[src/rtl/instr_encode_loader.sv]
// Instruction encoder and program loader: packs decoded instruction fields into
// 32-bit words and writes them to consecutive instruction-memory locations.
module instr_encode_loader #(
  parameter int ADDR_WIDTH = 8
) (
  input  logic                  clk,
  input  logic                  rst_n,
  input  logic                  start,
  input  logic                  finish,
  input  logic                  in_valid,
  output logic                  in_ready,
  input  logic [1:0]            fmt,
  input  logic [4:0]            opcode,
  input  logic [3:0]            rd,
  input  logic [3:0]            rs1,
  input  logic [3:0]            rs2,
  input  logic [17:0]           imm18,
  input  logic [26:0]           offset,
  output logic                  mem_we,
  output logic [ADDR_WIDTH-1:0] mem_addr,
  output logic [31:0]           mem_wdata,
  output logic [ADDR_WIDTH:0]   word_count,
  output logic                  full,
  output logic                  done,
  output logic                  err_illegal
);

  localparam logic [ADDR_WIDTH:0] DEPTH_C = {1'b1, {ADDR_WIDTH{1'b0}}};
  localparam logic [ADDR_WIDTH:0] LAST_C  = DEPTH_C - 1'b1;

  localparam logic [1:0] FMT_R   = 2'b00;
  localparam logic [1:0] FMT_I   = 2'b01;
  localparam logic [1:0] FMT_B   = 2'b10;

  typedef enum logic [1:0] {
    S_IDLE  = 2'd0,
    S_LOAD  = 2'd1,
    S_DRAIN = 2'd2,
    S_DONE  = 2'd3
  } state_t;

  state_t                r_state;
  state_t                w_next;
  logic [ADDR_WIDTH:0]   r_acc_cnt;
  logic [ADDR_WIDTH:0]   r_word_count;
  logic                  r_mem_we;
  logic [ADDR_WIDTH-1:0] r_mem_addr;
  logic [31:0]           r_mem_wdata;
  logic                  r_err_illegal;

  logic                  w_ready;
  logic                  w_accept;
  logic                  w_legal;
  logic                  w_illegal;
  logic                  w_enter_load;
  logic [31:0]           w_encoded;

  function automatic logic [31:0] encode(
    input logic [1:0]  f,
    input logic [4:0]  op,
    input logic [3:0]  r_d,
    input logic [3:0]  r_s1,
    input logic [3:0]  r_s2,
    input logic [17:0] imm,
    input logic [26:0] off
  );
    logic [31:0] word;
    word = 32'h0;
    case (f)
      FMT_R:   word = {op, 1'b0, r_d, r_s1, r_s2, 14'b0};
      FMT_I:   word = {op, 1'b1, r_d, r_s1, imm};
      FMT_B:   word = {op, off};
      default: word = 32'h0;
    endcase
    return word;
  endfunction

  assign w_ready      = (r_state == S_LOAD) && (r_acc_cnt < DEPTH_C);
  assign w_accept     = in_valid && w_ready;
  assign w_legal      = w_accept && (fmt != 2'b11);
  assign w_illegal    = w_accept && (fmt == 2'b11);
  assign w_enter_load = start && ((r_state == S_IDLE) || (r_state == S_DONE));
  assign w_encoded    = encode(fmt, opcode, rd, rs1, rs2, imm18, offset);

  always_comb begin
    w_next = r_state;
    case (r_state)
      S_IDLE:  if (start) w_next = S_LOAD;
      // The accept that fills the last location closes the session on its own.
      S_LOAD:  if (finish || (w_legal && (r_acc_cnt == LAST_C))) w_next = S_DRAIN;
      S_DRAIN: w_next = S_DONE;
      S_DONE:  if (start) w_next = S_LOAD;
      default: w_next = S_IDLE;
    endcase
  end

  always_ff @(posedge clk) begin
    if (!rst_n) begin
      r_state       <= S_IDLE;
      r_mem_we      <= 1'b0;
      r_err_illegal <= 1'b0;
      r_mem_addr    <= '0;
      r_mem_wdata   <= '0;
    end else begin
      r_state       <= w_next;
      r_mem_we      <= w_legal;
      r_err_illegal <= w_illegal;
      if (w_legal) begin
        r_mem_addr  <= r_acc_cnt[ADDR_WIDTH-1:0];
        r_mem_wdata <= w_encoded;
      end
    end
  end

  // Counters restart on every LOAD entry; a write strobe is never pending then.
  always_ff @(posedge clk) begin
    if (!rst_n) begin
      r_acc_cnt    <= '0;
      r_word_count <= '0;
    end else if (w_enter_load) begin
      r_acc_cnt    <= '0;
      r_word_count <= '0;
    end else begin
      if (w_legal)  r_acc_cnt    <= r_acc_cnt + 1'b1;
      if (r_mem_we) r_word_count <= r_word_count + 1'b1;
    end
  end

  assign in_ready    = w_ready;
  assign mem_we      = r_mem_we;
  assign mem_addr    = r_mem_addr;
  assign mem_wdata   = r_mem_wdata;
  assign word_count  = r_word_count;
  assign full        = (r_word_count == DEPTH_C);
  assign done        = (r_state == S_DONE);
  assign err_illegal = r_err_illegal;

endmodule

[config.mk]
export PLATFORM = asap7
export DESIGN_NAME = instr_encode_loader
export DESIGN_NICKNAME = d
export VERILOG_FILES = /design/src/rtl/instr_encode_loader.sv
export SDC_FILE = /design/constraint.sdc
export NUM_CORES = 1
export LEC_CHECK = 0
export ABC_AREA = 1
export BUFFER_PORTS_ARGS = -buffer_cell BUFx2_ASAP7_75t_R
export CAP_MARGIN = 20
export CORE_MARGIN = 0.5
export CORE_UTILIZATION = 52
export CORNER = TC
export DETAILED_ROUTE_END_ITERATION = 6
export PLACE_DENSITY = 0.82
export SLEW_MARGIN = 5
export SYNTH_ARGS = -nofsm -noshare
export SYNTH_HDL_FRONTEND = slang
export SYNTH_SLANG_ARGS = --single-unit
[constraint.sdc]
# times in ps, capacitances in fF
create_clock -name clk -period 291 [get_ports clk]
set_clock_uncertainty 15 [all_clocks]
set_input_delay 58.2 -clock clk [delete_from_list [all_inputs] [get_ports clk]]
set_output_delay 58.2 -clock clk [all_outputs]
set_load 3 [all_outputs]
==> results of run 1 <==
==> sequential cells by signal, summed over array words and instances, names as in the netlist <==
signal,count
mem_wdata,32
mem_addr,8
r_acc_cnt,9
word_count,9
mem_we,1
err_illegal,1
r_state,2
==> cell families (layout without fill, tap and decap cells) <==
logic type	after synthesis	after routing	share of synthesized area, %
and+or+nand+nor	78	78	16.1
AOI/OAI and AO/OA	129	129	30.5
xor gates and xnor gates	5	5	1.75
DFF	62	62	39.6
buffers and inverters	91	230	12.0
==> critical path: stages (launching register included) <==
cell and delay, ps:
DFFHQNx1 63, INVx2 13, AND4x1 29, AND4x1 29, BUFx3 21
==> repair_timing <==
action | 4_1_cts | 5_1_grt
hold buffers | 4 | 1
setup buffers | 4 | 1
endpoints found under the setup margin | 1 | 2
resized for setup | 2 | 1
hold endpoints to repair | 4 | 1
==> per-layer routing <==
layer / GRT usage, % / share of wire, %
M2: 22.6 / 37
M4: 4.25 / 9.8
M6: 0 / 0
M7: 0 / 0
M3: 20.7 / 48
M5: 4.91 / 5.4
==> path summary, 6_finish.rpt <==
| kind | start | to | slack [ps] | cells past startpoint |
|---|---|---|---|---|
| min | start | r_state[1] | 7 | 4 |
| min reg2reg | mem_addr[6] | mem_addr[6] | 37 | 1 |
| max reg2reg | r_state[1] | mem_wdata[19] | 8 | 6 |
| max | word_count[8] | full | -1 | 4 |
==> cells in the final DEF, fill, tap and decap left out, drive strengths merged, types with 2 or more instances in the layout <==
| master | instances |
|---|---|
| AND3 | 25 |
| AND4 | 3 |
| OAI21 | 5 |
| NAND2 | 19 |
| INV | 71 |
| BUF | 159 |
| DFFHQN | 62 |
| AO22 | 22 |
| NAND3 | 2 |
| AO21 | 11 |
| AOI21 | 14 |
| XNOR2 | 2 |
| OR3 | 7 |
| OA21 | 76 |
| NOR2 | 12 |
| AND2 | 8 |
| XOR2 | 3 |
==> where the power goes <==
part / internal, mW / switching (mW)
combinational: 0.0904 / 0.0925
clock: 0.125 / 0.0888
sequential: 0.287 / 0.00883
total: 0.503 / 0.190
==> final cells by class <==
class	count	area (sq um)	share of cell area, %
multi-input combinational	212	22.1	37.9
clock buffer	15	1.98	3.39
sequential	62	18.1	30.9
inverter	71	3.21	5.49
timing repair buffer	144	11.1	18.9
tap	68	1.98	3.39
==> results.py, run 1 <==
metrics = {
    "global_route": {
        "grt_pass1_vias": 3635,
        "grt-ovfl-total": 0,
        "grt_usage_pct": 10.7,
        "grt_pass1_wl_um": 1520,
        "grt_max_degree": 41,
    },
    "detailed_routing": {
        "via_per_inst": 6.33,
        "num_vias": 3623,
        "wirelength_um": 890,
        "drc": 0,
        "route.m4.wl_um": 87,
        "drt_pass1_iterations": 4,
        "ant_nets": 0,
        "drt-initial-drc-count": 58,
        "post_drt_wl_per_cell_um": 1.56,
        "m3_length_um": 424,
        "wl_m2_um": 329,
    },
    "clock_network": {
        "cts_max_path_buffers": 2,
        "cts_buffers": 9,
        "cts_tree": "done",
        "path_clk_slew_ps": 34,
        "worstSkewPairLatency_ps": 63,
        "clockRootBuffer": "BUFx2",
        "htreeDepth": 3,
        "numClockSinks": 62,
    },
    "floorplan": {
        "core_sq_um": 85.3,
        "die_h_um": 10.4,
        "start_util_pct": 53.6,
        "fp.dieW_um": 10.4,
        "die_area_sq_um": 108,
        "ios": 123,
        "fp-row-count": 34,
    },
    "synth": {
        "yosys-top-cells-count": "76 x OA21x2, 67 x INVx1, 62 x DFFHQNx1",
        "syn_area_per_cell_sq_um": 0.125,
        "synthesis.area_sq_um": 45.7,
        "yosys.area.top_type": "DFFHQNx1",
        "synthFlopType": "DFFHQNx1",
        "syn_nets": 434,
        "yosysMostFrequentCell": "OA21x2",
        "async_flop_share_pct": 0,
        "yosysWarnings": 1,
        "ys_seq_area_share_pct": 39.6,
        "synth_top_cell_area_share_pct": 39.6,
        "yosys.cell_types.count": 29,
        "synth-seq-cells": 62,
        "synth_area_leaders": "DFFHQNx1 40%, OA21x2 17%, INVx1 6.4%, AO22x1 6.3%, AND3x1 4.6%",
        "netlist_instances": 365,
    },
    "finish": {
        "layoutNonFillerInstCount": 572,
        "nFillCells": 451,
        "drive_above_1_share_pct": 51.4,
        "utilization_pct": 68.5,
        "n_antenna_cell": 0,
        "syn_to_final_growth_pct": 27.9,
        "fin_area_sq_um": 58.4,
        "fin_nets": 569,
    },
    "sta": {
        "drv_slew": 0,
        "layout_min_cycle_time_ps": 292,
        "fin_setup_tns_ps": -1.50,
        "fmax_mhz": 3420,
        "relSlewSlack_pct": 70.8,
        "timing.hold.ws_ps": 6.72,
        "worst_slew_pin_slew_ps": 93.6,
        "finalSetupViolations": 1,
        "grt_setup_unrepaired": "yes",
        "finalCritPeriodShare_pct": 101,
        "setup_ws_ps": -1.50,
        "finalHoldViolations": 0,
    },
    "pwr": {
        "cellLeakagePower_nw": 57.3,
        "power_uw": 693,
        "cellPowerDensity_nw_per_um2": 11900,
        "peakVddDrop_mv": 3.67,
    },
    "setup_path": {
        "endpoint_kind": "output pin",
        "critPathRequiredTime_ps": 218,
        "path_max_fanout": 2,
        "start_kind": "flip-flop",
        "crit_type": "reg2out",
        "crit_arrival_ps": 219,
    },
    "status": {
        "violations": "negative setup slack",
        "status": "finished with violations",
    },
    "placement": {
        "hpwlAfterDp_um": 692,
        "place.gp.congestion": 0.558,
        "placed_cells": 547,
        "place_area_sq_um": 55.6,
        "port_buffers": 122,
        "pre_cts_ws_ps": 8.68,
    },
    "run": {
        "drv_cap": 0,
    },
    "hold_path": {
        "hold_class": "in2reg",
    },
}
(Power assumes the default switching activity.)
==> run 2: changes to the inputs <==
--- a/config.mk
+++ b/config.mk
@@ -5,14 +5,13 @@
 export SDC_FILE = /design/constraint.sdc
 export NUM_CORES = 1
 export LEC_CHECK = 0
-export ABC_AREA = 1
 export BUFFER_PORTS_ARGS = -buffer_cell BUFx2_ASAP7_75t_R
 export CAP_MARGIN = 20
 export CORE_MARGIN = 0.5
-export CORE_UTILIZATION = 52
+export CORE_UTILIZATION = 50
 export CORNER = TC
 export DETAILED_ROUTE_END_ITERATION = 6
-export PLACE_DENSITY = 0.82
+export PLACE_DENSITY = 0.81
 export SLEW_MARGIN = 5
 export SYNTH_ARGS = -nofsm -noshare
 export SYNTH_HDL_FRONTEND = slang
==> results.py, run 2 <==
metrics = {
    "sta": {
        "fin_setup_tns_ps": -18.0,
        "finalSetupViolations": 1,
        "fmax_mhz": 3240,
        "finalCritPeriodShare_pct": 106,
        "setup_ws_ps": -18.0,
        "finalHoldViolations": 0,
        "grt_setup_unrepaired": "yes",
        "layout_min_cycle_time_ps": 309,
        "relSlewSlack_pct": 71.9,
        "worst_slew_pin_slew_ps": 90.0,
        "timing.hold.ws_ps": 6.52,
        "drv_slew": 0,
    },
    "setup_path": {
        "cp-startpoint": "word_count[5]",
        "path_common_cell": "AND4x1",
        "r2r_start": "word_count[3]",
        "path_max_fanout": 2,
        "crit_arrival_ps": 236,
        "cp_cell_sequence": "AND4x1 -> AND3x1 -> AND4x1 -> BUFx3",
        "r2r_cells": 6,
        "crit_slowest_cell": "DFFHQNx1",
        "critPathRequiredTime_ps": 218,
        "cpPeakStageDelay_ps": 61,
        "r2r_slack_ps": 13,
        "endpoint_kind": "output pin",
        "crit_end": "full",
        "crit_type": "reg2out",
        "start_kind": "flip-flop",
        "r2r-end": "word_count[7]",
    },
    "placement": {
        "pre_cts_ws_ps": 19.2,
        "place.gp.congestion": 0.547,
        "hpwlAfterDp_um": 625,
        "port_buffers": 122,
    },
    "detailed_routing": {
        "post_drt_wl_per_cell_um": 1.66,
        "drt-initial-drc-count": 113,
        "ant_nets": 0,
        "via_per_inst": 6.64,
        "wirelength_um": 849,
        "drt_pass1_iterations": 4,
        "drc": 0,
        "num_vias": 3384,
    },
    "pwr": {
        "power.sequential.fraction_pct": 49.7,
        "p_int_uw": 401,
        "power_uw": 555,
        "clockPowerShare_pct": 31.9,
        "cellPowerDensity_nw_per_um2": 10400,
        "switchingPower_uw": 154,
        "peakVddDrop_mv": 3.66,
        "cellLeakagePower_nw": 49.6,
        "combPwrFrac_pct": 18.4,
        "p_sw_share_pct": 27.7,
    },
    "synth": {
        "syn_area_per_cell_sq_um": 0.132,
        "synth_top_cell_area_share_pct": 43.9,
        "synthesis.area_sq_um": 41.2,
        "netlist_instances": 311,
        "yosys-top-cells-count": "66 x INVx1, 62 x DFFHQNx1, 42 x OA211x2",
        "yosysWarnings": 1,
        "yosys.cell_types.count": 26,
        "synth-seq-cells": 62,
        "async_flop_share_pct": 0,
        "yosysMostFrequentCell": "INVx1",
        "yosys.area.top_type": "DFFHQNx1",
        "syn_nets": 380,
        "synth_area_leaders": "DFFHQNx1 44%, OA211x2 12%, AO221x1 9.6%, INVx1 7.0%, NAND2x1 4.0%",
        "synthFlopType": "DFFHQNx1",
        "ys_seq_area_share_pct": 43.9,
    },
    "finish": {
        "fin_nets": 508,
        "seq_area_sq_um": 18.1,
        "final_common_cell": "BUFx2",
        "syn_to_final_growth_pct": 29.2,
        "drive_above_1_share_pct": 49.1,
        "utilization_pct": 66.2,
        "nFillCells": 419,
        "layout_common_cells": "132 x BUFx2, 66 x INVx1, 62 x DFFHQNx1",
        "n_antenna_cell": 0,
        "multi_input_area_sq_um": 18.2,
        "largest_register_ffs": 32,
    },
    "clock_network": {
        "cts_tree": "done",
        "path_clk_slew_ps": 36,
        "cts_buffers": 9,
        "cts_max_path_buffers": 2,
        "worstSkewPairLatency_ps": 63,
        "numClockSinks": 62,
        "clockRootBuffer": "BUFx2",
        "htreeDepth": 3,
    },
    "floorplan": {
        "die_area_sq_um": 101,
        "start_util_pct": 51.2,
        "core_sq_um": 80.4,
        "ios": 123,
        "die_h_um": 10.1,
        "fp-row-count": 33,
        "fp.dieW_um": 10.1,
    },
    "global_route": {
        "grt_max_degree": 44,
        "grt_usage_pct": 10.3,
        "grt_pass1_vias": 3167,
        "grt-ovfl-total": 0,
        "grt_pass1_wl_um": 1340,
    },
    "hold_path": {
        "hold_class": "in2reg",
        "hp-start": "opcode[2]",
    },
    "run": {
        "drv_cap": 0,
    },
    "status": {
        "violations": "negative setup slack",
        "status": "finished with violations",
    },
}
## run 2: cell types whose count changed after synthesis, moves of 6 or more
cell,change
OA21x2,-72
OR4x1,+6
AND3x1,-11
NOR2x1,-8
OA211x2,+41
AOI21x1,-8
AO22x1,-22
AO221x1,+27
## run 2: what timing repair did
action | CTS | global route
hold buffers | 1 | 0
endpoints found under the setup margin | 1 | 1
hold endpoints to repair | 1 | 0
resized for setup | 1 | 0
setup buffers | 2 | 2
pin swaps | 1 | 0
## run 2: power by group through the flow
stage	sequential, mW	combinational (mW)	clock, mW
finish	0.276	0.102	0.177
global placement	0.287	0.101	0
floorplan	0.287	0.0697	0
CTS	0.276	0.102	0.179
global route	0.277	0.107	0.187
detailed placement	0.288	0.102	0
## run 2: layer usage
metal | track usage [%] | wire length (um) | vias to the layer above | part of all wire (%)
M1 | - | - | 1339 | -
M2 | 22.7 | 308 | 1707 | 36
M3 | 19.1 | 376 | 240 | 44
M4 | 3.17 | 94 | 98 | 11
M5 | 5.53 | 70 | 0 | 8.2
M6 | 0 | 0 | 0 | 0
M7 | 0 | 0 | - | 0
## run 2: through the flow
stage               std cells  cell area, sq um
floorplan                 311              41.2
global placement          489              51.1
detailed placement        489              51.1
CTS                       508              53.0
global route              510              53.2
finish                    510              53.2
## run 2: layout make-up
| type | count | share of cell area, % |
|---|---|---|
| Multi-Input combinational cell | 161 | 34.2 |
| Sequential cell | 62 | 34.0 |
| Timing Repair Buffer | 139 | 19.7 |
| Inverter | 66 | 5.43 |
| Tap cell | 66 | 3.62 |
| Clock buffer | 12 | 2.41 |
| Clock inverter | 4 | 0.603 |
## run 2: worst min path at each step
| stage | end | slack (ps) | cells after the start |
|---|---|---|---|
| 3_5_place_dp | r_acc_cnt[8] | 44 | 1 |
| 3_3_place_gp | r_acc_cnt[8] | 44 | 1 |
| 2_1_floorplan | r_acc_cnt[8] | 41 | 1 |
| 4_1_cts | mem_wdata[27] | 6 | 2 |
| 5_1_grt | mem_wdata[30] | 0.2 | 2 |
| 6_report | mem_wdata[29] | 7 | 2 |
## run 2: cell families after synthesis
logic type             Yosys count  synth area share [%]
AND/OR/NAND/NOR                 64                  14.6
flip-flops                      62                  43.9
buffers and inverters           88                  11.9
AO/OA/AOI/OAI                   94                  28.5
XOR/XNOR                         3                  1.17
## run 2: worst max-delay path: cells and delay by family, from the launching register on
family,cells,cell delay (ps)
buffers and inverters,1,22
DFF,1,61
and+or+nand+nor,3,89
==> run 3: changes to the inputs <==
--- a/config.mk
+++ b/config.mk
@@ -11,6 +11,7 @@
 export CORE_UTILIZATION = 50
 export CORNER = TC
 export DETAILED_ROUTE_END_ITERATION = 6
+export GPL_TIMING_DRIVEN = 0
 export PLACE_DENSITY = 0.81
 export SLEW_MARGIN = 5
 export SYNTH_ARGS = -nofsm -noshare
==> results.py, run 3 (synthesis results as in run 2) <==
metrics = {
    "floorplan": {
        "core_sq_um": 80.4,
        "die_h_um": 10.1,
        "fp-row-count": 33,
        "fp.dieW_um": 10.1,
        "start_util_pct": 51.2,
        "die_area_sq_um": 101,
        "ios": 123,
    },
    "finish": {
        "layout_common_cells": "146 x BUFx2, 66 x INVx1, 62 x DFFHQNx1",
        "fin_nets": 518,
        "n_antenna_cell": 0,
        "seq_area_sq_um": 18.1,
        "fin_area_sq_um": 54.5,
        "final_common_cell": "BUFx2",
        "layoutNonFillerInstCount": 520,
        "syn_to_final_growth_pct": 32.4,
        "nFillCells": 421,
        "drive_above_1_share_pct": 50.2,
        "multi_input_area_sq_um": 18.2,
        "largest_register_ffs": 32,
    },
    "sta": {
        "relSlewSlack_pct": 78.8,
        "finalCritPeriodShare_pct": 107,
        "grt_setup_unrepaired": "yes",
        "fin_setup_tns_ps": -19.4,
        "finalHoldViolations": 0,
        "fmax_mhz": 3220,
        "layout_min_cycle_time_ps": 310,
        "drv_slew": 0,
        "setup_ws_ps": -19.4,
        "worst_slew_pin_slew_ps": 67.8,
        "finalSetupViolations": 1,
    },
    "global_route": {
        "grt-ovfl-total": 0,
        "grt_pass1_wl_um": 1370,
        "grt_usage_pct": 10.6,
        "grt_pass1_vias": 3239,
        "grt_max_degree": 12,
    },
    "placement": {
        "place_area_sq_um": 51.9,
        "place.gp.congestion": 0.546,
        "port_buffers": 121,
        "placed_cells": 498,
        "hpwlAfterDp_um": 667,
    },
    "clock_network": {
        "cts_max_path_buffers": 2,
        "numClockSinks": 62,
        "htreeDepth": 3,
        "worstSkewPairLatency_ps": 62,
        "cts_tree": "done",
        "cts_buffers": 9,
        "path_clk_slew_ps": 36,
        "clockRootBuffer": "BUFx2",
    },
    "setup_path": {
        "start_kind": "flip-flop",
        "path_max_fanout": 2,
        "crit_type": "reg2out",
        "critPathRequiredTime_ps": 218,
        "endpoint_kind": "output pin",
        "crit_arrival_ps": 237,
    },
    "detailed_routing": {
        "via_per_inst": 6.63,
        "wirelength_um": 856,
        "num_vias": 3450,
        "drt_pass1_iterations": 4,
        "drc": 0,
        "ant_nets": 0,
        "post_drt_wl_per_cell_um": 1.65,
        "drt-initial-drc-count": 143,
    },
    "pwr": {
        "p_int_uw": 450,
        "switchingPower_uw": 154,
        "cellPowerDensity_nw_per_um2": 11100,
        "clockPowerShare_pct": 36.8,
        "peakVddDrop_mv": 3.08,
        "p_sw_share_pct": 25.5,
        "power.sequential.fraction_pct": 45.6,
        "combPwrFrac_pct": 17.6,
        "cellLeakagePower_nw": 51.7,
    },
    "status": {
        "status": "finished with violations",
        "violations": "negative setup slack",
    },
    "run": {
        "drv_cap": 0,
    },
    "hold_path": {
        "hold_class": "in2reg",
    },
}
-- run 3: changes by cell type in the layout (fill, tap and decap cells not counted) --
cell and delta:
BUFx6f +3, BUFx2 +14, BUFx3 -7, BUFx24 +1, INVx3 -2, BUFx10 +1
-- run 3: timing repair --
| item | CTS | global route |
|---|---|---|
| endpoints found under the hold margin | 1 | 1 |
| setup buffers | 4 | 0 |
| endpoints found under the setup margin | 1 | 1 |
| hold buffers | 1 | 1 |
| gates resized for setup | 1 | 0 |
| pin swaps | 1 | 1 |
-- run 3: cell type report --
| type | instances | share of cell area (%) |
|---|---|---|
| Multi-Input combinational cell | 161 | 33.4 |
| Sequential cell | 62 | 33.2 |
| Timing Repair Buffer | 127 | 17.1 |
| Inverter | 66 | 5.29 |
| Buffer | 22 | 3.69 |
| Clock buffer | 14 | 3.53 |
| Tap cell | 66 | 3.53 |
| Clock inverter | 2 | 0.321 |
-- run 3: through the flow --
| stage | utilization [%] | hold slack (ps) | setup slack, ps | power [mW] |
|---|---|---|---|---|
| finish | 67.9 | 5.01 | -19.4 | 0.604 |
| global route | 67.9 | 0.172 | -30.8 | 0.618 |
| CTS | 67.8 | 4.76 | -20.0 | 0.605 |
| detailed placement | 64.6 | 43.7 | 12.0 | 0.393 |
| global placement | 64.6 | 43.4 | 13.7 | 0.391 |
| floorplan | - | 41.4 | 29.8 | 0.356 |
-- run 3: worst paths after layout --
path                  from            end  slack, ps  cells after the start
max          word_count[3]           full        -19                      4
min              opcode[1]  mem_wdata[28]          5                      2
max reg2reg     r_state[0]  mem_wdata[21]          8                      6
min reg2reg   r_acc_cnt[8]   r_acc_cnt[8]         43                      1
-- run 3: layer usage --
| layer | GRT usage (%) | routed length (um) |
|---|---|---|
| M7 | 0 | 0 |
| M6 | 0 | 0 |
| M5 | 6.07 | 85 |
| M4 | 3.54 | 102 |
| M3 | 19.8 | 375 |
| M2 | 23.1 | 292 |
-- run 3: worst max-delay path: stages, from the launching register on --
cell	delay (ps)
DFFHQNx1	62
AND4x1	32
AND3x1	25
AND4x1	31
BUFx3	22
-- run 3: power by group through the flow --
stage / clock, mW / combinational (mW) / sequential (mW)
2_1_floorplan: 0 / 0.0697 / 0.287
3_3_place_gp: 0 / 0.105 / 0.287
3_5_place_dp: 0 / 0.106 / 0.287
4_1_cts: 0.223 / 0.106 / 0.276
5_1_grt: 0.231 / 0.111 / 0.276
6_report: 0.222 / 0.106 / 0.276
